==> config.mk <==
export PLATFORM = ihp-sg13g2
export DESIGN_NAME = asip_stats_sequencer
export DESIGN_NICKNAME = d
export VERILOG_FILES = /design/src/rtl/asip_stats_sequencer.sv
export SDC_FILE = /design/constraint.sdc
export NUM_CORES = 1
export LEC_CHECK = 0
export ABC_AREA = 1
export BUFFER_PORTS_ARGS = -buffer_cell sg13g2_buf_2
export CORE_UTILIZATION = 30
export CTS_CLUSTER_DIAMETER = 80
export DETAILED_ROUTE_END_ITERATION = 7
export PLACE_DENSITY_LB_ADDON = 0.25
export SLEW_MARGIN = 15
export SYNTH_ARGS = -nofsm -noshare
export SYNTH_HDL_FRONTEND = slang
export SYNTH_SLANG_ARGS = --single-unit
export TNS_END_PERCENT = 10
==> constraint.sdc <==
create_clock -name CLK -period 2.2 [get_ports CLK]
set_input_delay 0.11 -clock CLK [delete_from_list [all_inputs] [get_ports CLK]]
set_output_delay 0.11 -clock CLK [all_outputs]
set_load 0.02 [all_outputs]
==> src/rtl/asip_stats_sequencer.sv <==
// Sequencer for the ASIP max/min/average datapath: streams a block of samples,
// then divides the running sum by the sample count with a restoring divider.
module asip_stats_sequencer #(
  parameter int DATA_W = 8,
  parameter int ADDR_W = 8,
  parameter int SUM_W  = 16
) (
  input  logic              CLK,
  input  logic              RESET,
  input  logic              START,
  input  logic [ADDR_W-1:0] BASE_ADDR,
  input  logic [7:0]        COUNT,
  output logic [ADDR_W-1:0] MEM_ADDR,
  output logic              MEM_RD,
  input  logic [DATA_W-1:0] MEM_RDATA,
  output logic              BUSY,
  output logic              DONE,
  output logic              ERR,
  output logic [DATA_W-1:0] MAX,
  output logic [DATA_W-1:0] MIN,
  output logic [DATA_W-1:0] QUOTIENT,
  output logic [DATA_W-1:0] REMAINDER
);

  // state | meaning
  // IDLE  | waiting for START
  // FETCH | one read per cycle, idx = 0..COUNT-1
  // DRAIN | accumulate the last returning sample
  // DIV   | SUM_W restoring-divide iterations, MSB first
  // FIN   | DONE pulse, results already loaded
  typedef enum logic [2:0] {S_IDLE, S_FETCH, S_DRAIN, S_DIV, S_FIN} state_t;

  localparam int DC_W = $clog2(SUM_W);

  state_t            state, state_next;
  logic [ADDR_W-1:0] base;
  logic [7:0]        cnt;
  logic [7:0]        idx;
  logic              vld;
  logic [DATA_W-1:0] work_max, work_min;
  logic [SUM_W-1:0]  sum;
  logic [DATA_W-1:0] rem;
  logic [DATA_W-1:0] quo;
  logic [DC_W-1:0]   div_cnt;

  logic [DATA_W:0]   rem_sh, rem_sub;
  logic              q_bit;
  logic [DATA_W-1:0] rem_next;

  // rem < cnt always holds, so the borrow of the trial subtraction is the
  // inverted quotient bit.
  always_comb begin
    rem_sh   = {rem, sum[div_cnt]};
    rem_sub  = rem_sh - {1'b0, DATA_W'(cnt)};
    q_bit    = ~rem_sub[DATA_W];
    rem_next = q_bit ? rem_sub[DATA_W-1:0] : rem_sh[DATA_W-1:0];
  end

  always_ff @(posedge CLK or negedge RESET) begin
    if (!RESET) state <= S_IDLE;
    else        state <= state_next;
  end

  always_comb begin
    state_next = state;
    case (state)
      S_IDLE:  if (START) state_next = (COUNT == 8'd0) ? S_FIN : S_FETCH;
      S_FETCH: if (idx == cnt - 8'd1) state_next = S_DRAIN;
      S_DRAIN: state_next = S_DIV;
      S_DIV:   if (div_cnt == '0) state_next = S_FIN;
      S_FIN:   state_next = S_IDLE;
      default: state_next = S_IDLE;
    endcase
  end

  always_comb begin
    BUSY     = (state != S_IDLE);
    DONE     = (state == S_FIN);
    MEM_RD   = (state == S_FETCH);
    MEM_ADDR = MEM_RD ? base + ADDR_W'(idx) : '0;
  end

  always_ff @(posedge CLK or negedge RESET) begin
    if (!RESET) begin
      base      <= '0;
      cnt       <= '0;
      idx       <= '0;
      vld       <= 1'b0;
      work_max  <= '0;
      work_min  <= '0;
      sum       <= '0;
      rem       <= '0;
      quo       <= '0;
      div_cnt   <= '0;
      MAX       <= '0;
      MIN       <= '0;
      QUOTIENT  <= '0;
      REMAINDER <= '0;
      ERR       <= 1'b0;
    end else begin
      vld <= (state == S_FETCH);
      if (vld) begin
        if (MEM_RDATA > work_max) work_max <= MEM_RDATA;
        if (MEM_RDATA < work_min) work_min <= MEM_RDATA;
        sum <= sum + SUM_W'(MEM_RDATA);
      end
      case (state)
        S_IDLE: begin
          if (START) begin
            if (COUNT != 8'd0) begin
              base     <= BASE_ADDR;
              cnt      <= COUNT;
              idx      <= '0;
              work_max <= '0;
              work_min <= '1;
              sum      <= '0;
            end else begin
              MAX       <= '0;
              MIN       <= '0;
              QUOTIENT  <= '0;
              REMAINDER <= '0;
              ERR       <= 1'b1;
            end
          end
        end
        S_FETCH: idx <= idx + 8'd1;
        S_DRAIN: begin
          rem     <= '0;
          quo     <= '0;
          div_cnt <= DC_W'(SUM_W - 1);
        end
        S_DIV: begin
          rem     <= rem_next;
          quo     <= {quo[DATA_W-2:0], q_bit};
          div_cnt <= div_cnt - 1'b1;
          if (div_cnt == '0) begin
            MAX       <= work_max;
            MIN       <= work_min;
            QUOTIENT  <= {quo[DATA_W-2:0], q_bit};
            REMAINDER <= rem_next;
            ERR       <= 1'b0;
          end
        end
        default: ;
      endcase
    end
  end

endmodule

==> results of run 1 <==
[stage by stage]
| stage | hold slack, ns | power (mW) | setup slack [ns] | instance area [um2] |
|---|---|---|---|---|
| after detailed placement | 0.272 | 7.48 | 0.0521 | 11700 |
| after floorplan | 0.188 | 6.50 | 0.417 | 10900 |
| after CTS | 0.0204 | 9.21 | 0.0338 | 12700 |
| after global routing | 0.0323 | 9.78 | -0.0541 | 12800 |
| after global placement | 0.270 | 7.48 | 0.124 | 11700 |
| final | 0.0522 | 9.16 | 0.166 | 12800 |
[kinds of logic after synthesis]
| logic type | synth area share |
|---|---|
| compound gates | 0.134 |
| xor+xnor | 0.0478 |
| buf+inv | 0.0784 |
| flops | 0.502 |
| mux | 0.00664 |
| simple gates | 0.231 |
[cell usage after synthesis, types with 4 or more instances]
cell type	instances
a21oi_1	44
a221oi_1	4
a22oi_1	12
buf_1	28
dfrbpq_1	112
inv_1	99
mux2_1	4
nand2_1	167
nand2_2	7
nand2b_1	7
nand3_1	39
nand4_1	4
nor2_1	45
nor2b_1	19
nor3_1	14
o21ai_1	95
xnor2_1	23
xor2_1	13
[path summary, 6_finish.rpt]
check                              startpoint                 endpoint  slack (ns)  cells past startpoint
setup / recovery             sum[1]$_DFF_PN0_        sum[15]$_DFF_PN0_        0.17                     19
hold / removal                   MEM_RDATA[0]    work_min[0]$_DFF_PN0_        0.05                      3
setup reg to reg             sum[1]$_DFF_PN0_        sum[15]$_DFF_PN0_        0.17                     19
hold reg to reg            quo[3]$_DFFE_PN0P_       quo[4]$_DFFE_PN0P_        0.28                      2
max in group asynchronous               RESET  QUOTIENT[5]$_DFFE_PN0P_        1.63                      3
min in group asynchronous               RESET       MIN[3]$_DFFE_PN0P_        0.07                      1
[power groups by stage]
stage	combinational, mW	clock (mW)	sequential (mW)
after CTS	3.20	1.71	4.30
after detailed placement	3.16	0	4.32
after global routing	3.64	1.78	4.37
final	3.20	1.67	4.29
after global placement	3.15	0	4.33
after floorplan	2.21	0	4.28
[flip-flops by register name, summed over array words and instances (netlist names), 4 cells and up]
name,count
base,8
work_min,8
cnt,8
MAX,8
work_max,8
idx,8
rem,8
sum,16
MIN,8
div_cnt,4
quo,7
REMAINDER,8
QUOTIENT,8
[cell type report]
cell class                      instances  share of cell area
Sequential cell                       112               0.430
Multi-Input combinational cell        511               0.361
Timing Repair Buffer                  146               0.107
Clock buffer                           17              0.0587
Inverter                              101              0.0434
[worst max-delay path: cells and delay by family, from the launching register on]
kind                      cells  cell delay, ns
DFF                           1            0.20
and+or+nand+nor              14            1.11
buffers and inverters         1            0.13
AOI/OAI and AO/OA             3            0.30
xor gates and xnor gates      1            0.16
[layer usage]
layer,wire length (um),global-route usage,up-vias
Metal1,-,-,2789
Metal4,278,0,0
Metal3,9720,0.0934,38
Metal2,11900,0.145,2311
Metal5,0,0,-
[timing repair]
item	in CTS	in global routing
setup buffers	0	7
hold buffers	16	0
resized for setup	0	6
hold endpoints to repair	17	0
endpoints found under the setup margin	0	20
==> summary.md, run 1 <==
| Metric | Value |
|---|---|
| Standard-cell rows | `50` |
| Crit path launch type | `flip-flop` |
| Register area share after synthesis | `0.502` |
| Clock buffer depth | `2` |
| Max stage delay on crit path | `0.20 ns` |
| First-pass GRT wire length | `34300 um` |
| Fin crit share | `0.924` |
| Overall die area | `0.0510 mm2` |
| Initial core utilization | `0.303` |
| Clock sink count | `112` |
| Sw Ratio | `0.318` |
| DRT Pass-1 Iters | `4` |
| RD Place Congestion | `0.472` |
| #FFs+latches synth | `112` |
| Rel. slew slack | `0.799` |
| H-tree levels | `4` |
| CTS tree | `built` |
| Vias in the first global route | `5341` |
| Synthesized area per cell | `14.4 um2` |
| Yosys cell types | `30` |
| Cell Int Power | `6.24 mW` |
| Total Nets Final | `916` |
| Fin cells | `887` |
| Initial DRC Count | `212` |
| Layout cell share with drive strength beyond 1 | `0.131` |
| Die Y | `226 um` |
| Fmax | `492 MHz` |
| Top cell type's share of synthesized area | `0.502` |
| Largest net degree at the start of global routing | `17` |
| Clk slew on worst S/H paths | `0.03 ns` |
| Post-synth top area cell | `dfrbpq_1` |
| PD cells | `718 mW/mm2` |
| Final ANT Viol Nets | `0` |
| Num CTS Buffers | `17` |
| Finished Core Util | `0.354` |
| CP Class | `flip-flop to flip-flop` |
| Failing checks | `fanout limit` |
| Outcome | `finished, violations left` |
| Max IR drop VDD | `68.5 mV` |
| Logic pwr share | `0.350` |
| RSZ-0062 raised after global routing | `yes` |
| Actual slew at the worst max-slew pin | `0.505 ns` |
| Seq pwr share | `0.468` |
| Hold violation count in the final report | `0` |
| Setup TNS | `0 ns` |
| Count of pins over their slew limit | `0` |
| PortBufs | `70` |
| MaxCap Viol Count | `0` |
| Mapped Area | `0.0109 mm2` |
| Max Fanout on Critical Path | `4` |
| CP max-delay cell | `dfrbpq_1` |
| HPWL Detailed | `17000 um` |
| Antenna violations before repair | `0` |
| Worst skew pair latency | `0.31 ns` |
| Syn nets | `785` |
| GRT Total Usage | `0.0582` |
| Final critical-path required period | `2.03 ns` |
| Main synth FF type | `dfrbpq_1` |
| Syn Inst Count | `758` |
| Commonest non-fill, non-tap cell in the layout | `nand2_1` |
| Total Wirelength | `21900 um` |
| Synthesis-to-finish area growth | `16.8%` |
| Filler cell count | `2367` |
| DP Cell Count | `847` |
| Clock power frac | `0.183` |
| Via Count | `5138` |
| WP data arrival | `2.22 ns` |
| Residual DRC | `0` |
| Routed vias/inst | `5.79` |
| Gr ovfl total | `0` |
| Antenna diodes | `0` |
| Root buffer cell | `buf_8` |
| Die width | `226 um` |
| Worst Skew | `0.00738 ns` |
| Most frequent cells in the layout | `nand2_1 (165), dfrbpq_1 (111), inv_1 (99)` |
| Final setup vio count | `0` |
| CP Data Required Time | `2.38 ns` |
| Static Leak | `1510 nW` |
| Multi-input gate area | `0.00460 mm2` |
| Ys Warns | `1` |
| Worst setup EP type | `flip-flop` |
| Cell mode on critical path | `nand2_2` |
| Worst path cell trace | `xor2_1 > nand2b_2 > o21ai_1 > nand2_2 > o21ai_1 > nand2_2 > nand2_2 > nand2_2 > nand2b_2 > nand2_2 > o21ai_1 > nand4_1 > buf_2 > nor3_2 > nand2_2 > nor2_2 > and2_2 > nor2_2 > nor2_2` |
| # IOs | `71` |
| Core area | `0.0360 mm2` |
| Max-fanout violation count | `1` |
| Leading post-synthesis cells by cell area | `dfrbpq_1 (50%), nand2_1 (11%), o21ai_1 (7.9%), inv_1 (4.9%), a21oi_1 (3.7%)` |
| Psw | `2.92 mW` |
| N_taps | `0` |
| WL/cell | `24.7 um` |
| Hold Path Class | `input pin to flip-flop` |
| Register area | `0.00549 mm2` |
Power figures use the tool's default switching activity.
==> run 2, diff against run 1 <==
REMOVE_ABC_BUFFERS = 1   (was default)
==> summary.md, run 2 (synthesized netlist as in run 1, its figures left out) <==
| Metric | Value |
|---|---|
| Hold WS | `0.0181 ns (-0.0341 ns)` |
| Min-Delay Endpoint | `cnt[1]$_DFFE_PN0P_` |
| Max Fanout on Critical Path | `4 (unchanged)` |
| Actual slew at the worst max-slew pin | `0.321 ns (-0.184 ns)` |
| Gr ovfl total | `0 (unchanged)` |
| Die Y | `226 um (unchanged)` |
| Most frequent cells in the layout | `nand2_1 (165), dfrbpq_1 (111), inv_1 (99)` |
| Fin crit share | `0.910 (-0.0142)` |
| WL/cell | `23.9 um (-3.2%)` |
| Core area | `0.0360 mm2 (unchanged)` |
| Antenna violations before repair | `0 (unchanged)` |
| Total Wirelength | `21100 um (-3.7%)` |
| Initial DRC Count | `239 (+13%)` |
| Most flop-heavy register | `sum` |
| Clock buffer depth | `2 (unchanged)` |
| Worst skew pair latency | `0.30 ns (about the same)` |
| N_taps | `0 (unchanged)` |
| DRT Pass-1 Iters | `4 (unchanged)` |
| Metal2 wire length | `10900 um (-8.1%)` |
| Routed vias/inst | `5.77 (-0.39%)` |
| Fin area | `0.0127 mm2 (-0.61%)` |
| Largest register FFs | `16 (unchanged)` |
| Reg2reg start | `sum[1]$_DFF_PN0_` |
| Final setup vio count | `0 (unchanged)` |
| Seq pwr share | `0.468 (about the same)` |
| Crit path from | `sum[1]$_DFF_PN0_` |
| HPWL Detailed | `16400 um (-3.2%)` |
| Worst Skew | `0.00819 ns (+0.000803 ns)` |
| Top sig layer | `Metal4` |
| Static Leak | `1510 nW (about the same)` |
| Hold violation count in the final report | `0 (unchanged)` |
| Total Nets Final | `912 (-0.44%)` |
| Filler cell count | `2387 (+0.84%)` |
| Synthesis-to-finish area growth | `16.1%` |
| Failing checks | `fanout limit` |
| Psw | `2.89 mW (-0.80%)` |
| # IOs | `71 (unchanged)` |
| CP Data Required Time | `2.39 ns (about the same)` |
| Setup slack after layout | `0.197 ns (+0.0311 ns)` |
| Vias in the first global route | `5406 (+1.2%)` |
| Pre-CTS WS | `0.112 ns (+0.0596 ns)` |
| Metal3 WL | `9930 um (+2.1%)` |
| PD cells | `720 mW/mm2 (+0.38%)` |
| Reg2reg end | `sum[15]$_DFF_PN0_` |
| Count of pins over their slew limit | `0 (unchanged)` |
| Overall die area | `0.0510 mm2 (unchanged)` |
| Commonest non-fill, non-tap cell in the layout | `nand2_1` |
| Root buffer cell | `buf_8` |
| RSZ-0062 raised after global routing | `yes` |
| WP data arrival | `2.19 ns (-0.03 ns)` |
| Rel. slew slack | `0.872 (+0.0733)` |
| Sw Ratio | `0.317 (-0.00179)` |
| Placement Cell Area | `0.0117 mm2 (unchanged)` |
| Antenna diodes | `0 (unchanged)` |
| Clk slew on worst S/H paths | `0.03 ns (about the same)` |
| Clock power frac | `0.182 (about the same)` |
| Residual DRC | `0 (unchanged)` |
| Hold Path Class | `input pin to flip-flop` |
| Fmax | `499 MHz (+1.6%)` |
| Final critical-path required period | `2.00 ns (-0.0311 ns)` |
| Cell Int Power | `6.24 mW (about the same)` |
| Reg2reg path depth | `18 (-1)` |
| CP Class | `flip-flop to flip-flop` |
| Final ANT Viol Nets | `0 (unchanged)` |
| MaxCap Viol Count | `0 (unchanged)` |
| Die width | `226 um (unchanged)` |
| Metal4 routed WL | `234 um (-16%)` |
| Max-fanout violation count | `1 (unchanged)` |
| Max IR drop VDD | `10.3 mV (-85%)` |
| Num CTS Buffers | `17 (unchanged)` |
| H-tree levels | `4 (unchanged)` |
| Min-Delay Path Depth | `3 (unchanged)` |
| Outcome | `finished, violations left` |
| Hold path start | `COUNT[1]` |
| RD Place Congestion | `0.470 (-0.40%)` |
| Initial core utilization | `0.303 (unchanged)` |
| Via Count | `5095 (-0.84%)` |
| DP Cell Count | `850 (+0.35%)` |
| Largest net degree at the start of global routing | `17 (unchanged)` |
| GRT Total Usage | `0.0561 (-0.00212)` |
| Fin cells | `883 (-0.45%)` |
| Crit path launch type | `flip-flop` |
| PortBufs | `70 (unchanged)` |
| R2r setup slk | `0.20 ns (+0.03 ns)` |
| Clock sink count | `112 (unchanged)` |
| Standard-cell rows | `50 (unchanged)` |
| Worst setup EP type | `flip-flop` |
| Setup TNS | `0 ns (unchanged)` |
| Layout cell share with drive strength beyond 1 | `0.134 (+0.00286)` |
| CTS tree | `built` |
| Logic pwr share | `0.350 (about the same)` |
| First-pass GRT wire length | `33300 um (-3.1%)` |
## run 2: layout make-up
| class | instances | area (um2) | area share |
|---|---|---|---|
| clock buffers | 17 | 749 | 0.0591 |
| inverters | 101 | 553 | 0.0436 |
| multi-input cells | 511 | 4600 | 0.362 |
| flip-flops and latches | 112 | 5490 | 0.433 |
| repair buffers | 142 | 1300 | 0.102 |
## run 2: worst max path at each step
stage | endpoint | slack (ns) | depth (start not counted)
2_1_floorplan | REMAINDER[1]$_DFFE_PN0P_ | -0.58 | 13
3_3_place_gp | REMAINDER[6]$_DFFE_PN0P_ | 0.18 | 23
3_5_place_dp | rem[7]$_DFFE_PN0P_ | 0.11 | 23
4_1_cts | rem[7]$_DFFE_PN0P_ | 0.10 | 23
5_1_grt | sum[15]$_DFF_PN0_ | -0.006 | 18
6_report | sum[15]$_DFF_PN0_ | 0.20 | 18
## run 2: critical path, cell delays in order, from the launching register on
cell,delay (ns)
dfrbpq_1,0.20
xor2_1,0.16
nand2b_2,0.06
o21ai_1,0.07
nand2_2,0.07
o21ai_1,0.07
nand2_2,0.08
nand2_2,0.06
nand2_2,0.05
nand2b_2,0.04
nand2_2,0.06
o21ai_1,0.17
nand4_1,0.21
nor3_2,0.19
nand2_2,0.08
nor2_2,0.10
and2_2,0.13
nor2_2,0.03
nor2_2,0.05
## run 2: layer usage
metal / GRT usage / vias up
Metal5: 0 / -
Metal4: 0 / 0
Metal3: 0.0958 / 37
Metal2: 0.132 / 2283
Metal1: - / 2775
## run 2: what timing repair did
item,CTS,global route
hold endpoints to repair,12,0
resized for setup,0,6
setup buffers,0,4
setup endpoints to repair,0,19
hold buffers,12,0
## run 2: stage by stage
step / total power, mW / util
6_report: 9.14 / 0.352
5_1_grt: 9.76 / 0.352
4_1_cts: 9.16 / 0.350
3_5_place_dp: 7.45 / 0.324
3_3_place_gp: 7.45 / 0.324
2_1_floorplan: 6.39 / -
## run 2: power groups by stage
| stage | clock, mW | sequential, mW | combinational, mW |
|---|---|---|---|
| final | 1.67 | 4.28 | 3.19 |
| after global routing | 1.78 | 4.36 | 3.62 |
| after CTS | 1.70 | 4.29 | 3.18 |
| after detailed placement | 0 | 4.31 | 3.14 |
| after global placement | 0 | 4.31 | 3.14 |
| after floorplan | 0 | 4.33 | 2.06 |
==> run 3, diff against run 2 <==
ABC_AREA = default   (was 1)
==> summary.md, run 3 <==
| Metric | Value |
|---|---|
| Outcome | `finished, violations left` |
| Failing checks | `fanout limit` |
| DRT Pass-1 Iters | `4 (unchanged)` |
| RD Place Congestion | `0.497 (+5.8%)` |
| CTS tree | `built` |
| Largest net degree at the start of global routing | `17 (unchanged)` |
| Leading post-synthesis cells by cell area | `dfrbpq_1 (45%), o21ai_1 (5.4%), nand2_1 (4.3%), nor2_1 (3.8%), a22oi_1 (3.6%)` |
| First-pass GRT wire length | `38200 um (+15%)` |
| Synthesized area per cell | `15.1 um2 (+4.8%)` |
| WP data arrival | `2.16 ns (-0.03 ns)` |
| Synthesis-to-finish area growth | `12.8%` |
| Min-Delay Path Depth | `3 (unchanged)` |
| Core area | `0.0393 mm2 (+9.2%)` |
| Clk slew on worst S/H paths | `0.03 ns (about the same)` |
| HPWL Detailed | `18800 um (+14%)` |
| Worst setup EP type | `flip-flop` |
| Via Count | `5663 (+11%)` |
| Num CTS Buffers | `17 (unchanged)` |
| Clock sink count | `112 (unchanged)` |
| Clock power frac | `0.296 (+0.114)` |
| Residual DRC | `0 (unchanged)` |
| Main synth FF type | `dfrbpq_1` |
| PD cells | `414 mW/mm2 (-43%)` |
| RSZ-0062 raised after global routing | `no` |
| GRT Total Usage | `0.0587 (+0.00261)` |
| Hold path start | `COUNT[1]` |
| Reg2reg end | `REMAINDER[4]$_DFFE_PN0P_` |
| Worst skew pair latency | `0.30 ns (about the same)` |
| Post-CTS setup repair buffer count | `0 (unchanged)` |
| Worst Skew | `0.0105 ns (+0.00235 ns)` |
| Psw | `1.12 mW (-61%)` |
| R2r setup slk | `0.21 ns (+0.02 ns)` |
| Worst path cell trace | `mux2_1 > a221oi_1 > a22oi_1 > a221oi_1 > mux2_2 > nor2_2 > buf_1 > or4_1 > nand4_1` |
| Rel. slew slack | `0.847 (-0.0250)` |
| Register area share after synthesis | `0.454 (-0.0477)` |
| Top cell type's share of synthesized area | `0.454 (-0.0477)` |
| Max Fanout on Critical Path | `8 (+4)` |
| Final setup vio count | `0 (unchanged)` |
| Static Leak | `1670 nW (+11%)` |
| # IOs | `71 (unchanged)` |
| Fin cells | `904 (+2.4%)` |
| Antenna diodes | `0 (unchanged)` |
| Antenna violations before repair | `0 (unchanged)` |
| Logic pwr share | `0.130 (-0.220)` |
| Count leader, synth | `dfrbpq_1` |
| Count of pins over their slew limit | `0 (unchanged)` |
| Final ANT Viol Nets | `0 (unchanged)` |
| DP Cell Count | `875 (+2.9%)` |
| N_taps | `0 (unchanged)` |
| Crit path launch type | `flip-flop` |
| #FFs+latches synth | `112 (unchanged)` |
| Initial DRC Count | `202 (-15%)` |
| Most flop-heavy register | `sum` |
| Commonest non-fill, non-tap cell in the layout | `dfrbpq_1` |
| Max stage delay on crit path | `0.25 ns (+0.04 ns)` |
| PortBufs | `70 (unchanged)` |
| Pwr Total | `5.63 mW (-38%)` |
| Hold Path Class | `input pin to flip-flop` |
| Die Y | `236 um (+4.3%)` |
| Yosys cell types | `33 (+10%)` |
| Reg2reg path depth | `9 (-9)` |
| Ys Warns | `1 (unchanged)` |
| Final critical-path required period | `1.99 ns (-0.0161 ns)` |
| Overall die area | `0.0555 mm2 (+8.8%)` |
| Hold violation count in the final report | `0 (unchanged)` |
| Standard-cell rows | `52 (+4.0%)` |
| Largest register FFs | `16 (unchanged)` |
| Initial core utilization | `0.307 (+0.00353)` |
| Min-Delay Endpoint | `cnt[1]$_DFFE_PN0P_` |
| Clock buffer depth | `2 (unchanged)` |
| Total Wirelength | `23900 um (+13%)` |
| CP max-delay cell | `dfrbpq_2` |
| Die width | `236 um (+4.3%)` |
| Cell mode on critical path | `a221oi_1` |
| Routed vias/inst | `6.26 (+8.6%)` |
| Mapped Area | `0.0121 mm2 (+11%)` |
| Fin crit share | `0.903 (-0.00734)` |
| H-tree levels | `4 (unchanged)` |
| CP Class | `flip-flop to flip-flop` |
| WL/cell | `26.5 um (+11%)` |
| Gr ovfl total | `0 (unchanged)` |
| CP Data Required Time | `2.37 ns (-0.02 ns)` |
| Cell Int Power | `4.51 mW (-28%)` |
| Reg2reg start | `div_cnt[2]$_DFFE_PN0P_` |
| Total Nets Final | `933 (+2.3%)` |
| Actual slew at the worst max-slew pin | `0.384 ns (+0.0627 ns)` |
| Root buffer cell | `buf_8` |
| Syn Inst Count | `799 (+5.4%)` |
| Vias in the first global route | `5966 (+10%)` |
| Seq pwr share | `0.574 (+0.106)` |
| Max-fanout violation count | `1 (unchanged)` |
| Sw Ratio | `0.199 (-0.118)` |
| Post-synth top cells | `dfrbpq_1 (112), nand2_1 (72), o21ai_1 (72), inv_1 (69), nor2_1 (64)` |
| Layout cell share with drive strength beyond 1 | `0.106 (-0.0274)` |
| Setup TNS | `0 ns (unchanged)` |
| Fmax | `503 MHz (+0.81%)` |
| Post-synth top area cell | `dfrbpq_1` |
| MaxCap Viol Count | `0 (unchanged)` |
| Most frequent cells in the layout | `dfrbpq_1 (111), buf_2 (73), nand2_1 (72), o21ai_1 (72), buf_1 (70)` |
| Max IR drop VDD | `4.13 mV (-60%)` |
[run 3: cell types whose count changed after synthesis, sizes merged, moves of 16 or more]
cell and change:
mux2 +16, nor2 +18, nand2 -102, o21ai -23, a22oi +28, buf +34, inv -32
[run 3: per-layer routing]
layer,share of wire,up-vias,global-route usage,wire (um)
Metal4,0.019,0,0.00102,462
Metal1,-,3039,-,-
Metal2,0.51,2572,0.137,12300
Metal5,0,-,0,0
Metal3,0.47,52,0.100,11200
[run 3: power groups by stage]
stage | Sequential (mW) | Combinational, mW | Clock [mW]
after floorplan | 3.20 | 0.558 | 0
after global placement | 3.26 | 0.714 | 0
after detailed placement | 3.26 | 0.724 | 0
after CTS | 3.24 | 0.738 | 1.71
after global routing | 3.27 | 0.833 | 1.78
final | 3.23 | 0.732 | 1.67
[run 3: worst max path at each step]
stage                               endpoint  cells after the start  slack, ns              startpoint
finish              REMAINDER[4]$_DFFE_PN0P_                      9       0.21  div_cnt[2]$_DFFE_PN0P_
global route                     MEM_ADDR[7]                     10       0.04      idx[1]$_DFFE_PN0P_
CTS                 REMAINDER[4]$_DFFE_PN0P_                      9       0.16  div_cnt[2]$_DFFE_PN0P_
detailed placement  REMAINDER[4]$_DFFE_PN0P_                      9       0.13  div_cnt[2]$_DFFE_PN0P_
global placement    REMAINDER[1]$_DFFE_PN0P_                      9       0.20  div_cnt[2]$_DFFE_PN0P_
floorplan           REMAINDER[2]$_DFFE_PN0P_                      7       0.17    state[1]$_DFFE_PN0P_
[run 3: area by class of cell]
| cell class | count | area, um2 |
|---|---|---|
| Multi-Input combinational cell | 550 | 5610 |
| Clock buffer | 17 | 749 |
| Sequential cell | 112 | 5490 |
| Inverter | 69 | 376 |
| Timing Repair Buffer | 156 | 1390 |
| Fill cell | 2581 | 25700 |
[run 3: kinds of logic (layout without fill, tap and decap cells)]
family / after synthesis / in the layout / synth area share
AND/OR/NAND/NOR: 301 / 301 / 0.219
AO/OA/AOI/OAI: 177 / 177 / 0.148
buffers and inverters: 137 / 242 / 0.0813
flip-flops: 112 / 112 / 0.454
XOR/XNOR: 50 / 50 / 0.0601
multiplexers: 22 / 22 / 0.0365
[run 3: repair_timing]
| action | CTS | global route |
|---|---|---|
| gates resized for setup | 0 | 2 |
| endpoints found under the setup margin | 0 | 3 |
| hold buffers | 12 | 0 |
| endpoints found under the hold margin | 12 | 0 |
[run 3: per-stage QoR]
| step | util | cell area, um2 | hold slack (ns) | setup WS (ns) |
|---|---|---|---|---|
| floorplan | - | 11500 | 0.206 | 0.168 |
| global placement | 0.322 | 12700 | 0.272 | 0.196 |
| detailed placement | 0.322 | 12700 | 0.277 | 0.131 |
| CTS | 0.346 | 13600 | 0.000181 | 0.158 |
| global route | 0.346 | 13600 | 0.0170 | 0.0395 |
| finish | 0.346 | 13600 | 0.0175 | 0.213 |
[run 3: worst max-delay path: cells and delay by family, from the launching register on]
kind | cells | cell delay, ns
AO/OA/AOI/OAI | 3 | 0.66
buffers and inverters | 1 | 0.18
flip-flops | 1 | 0.25
multiplexers | 2 | 0.43
AND/OR/NAND/NOR | 3 | 0.35
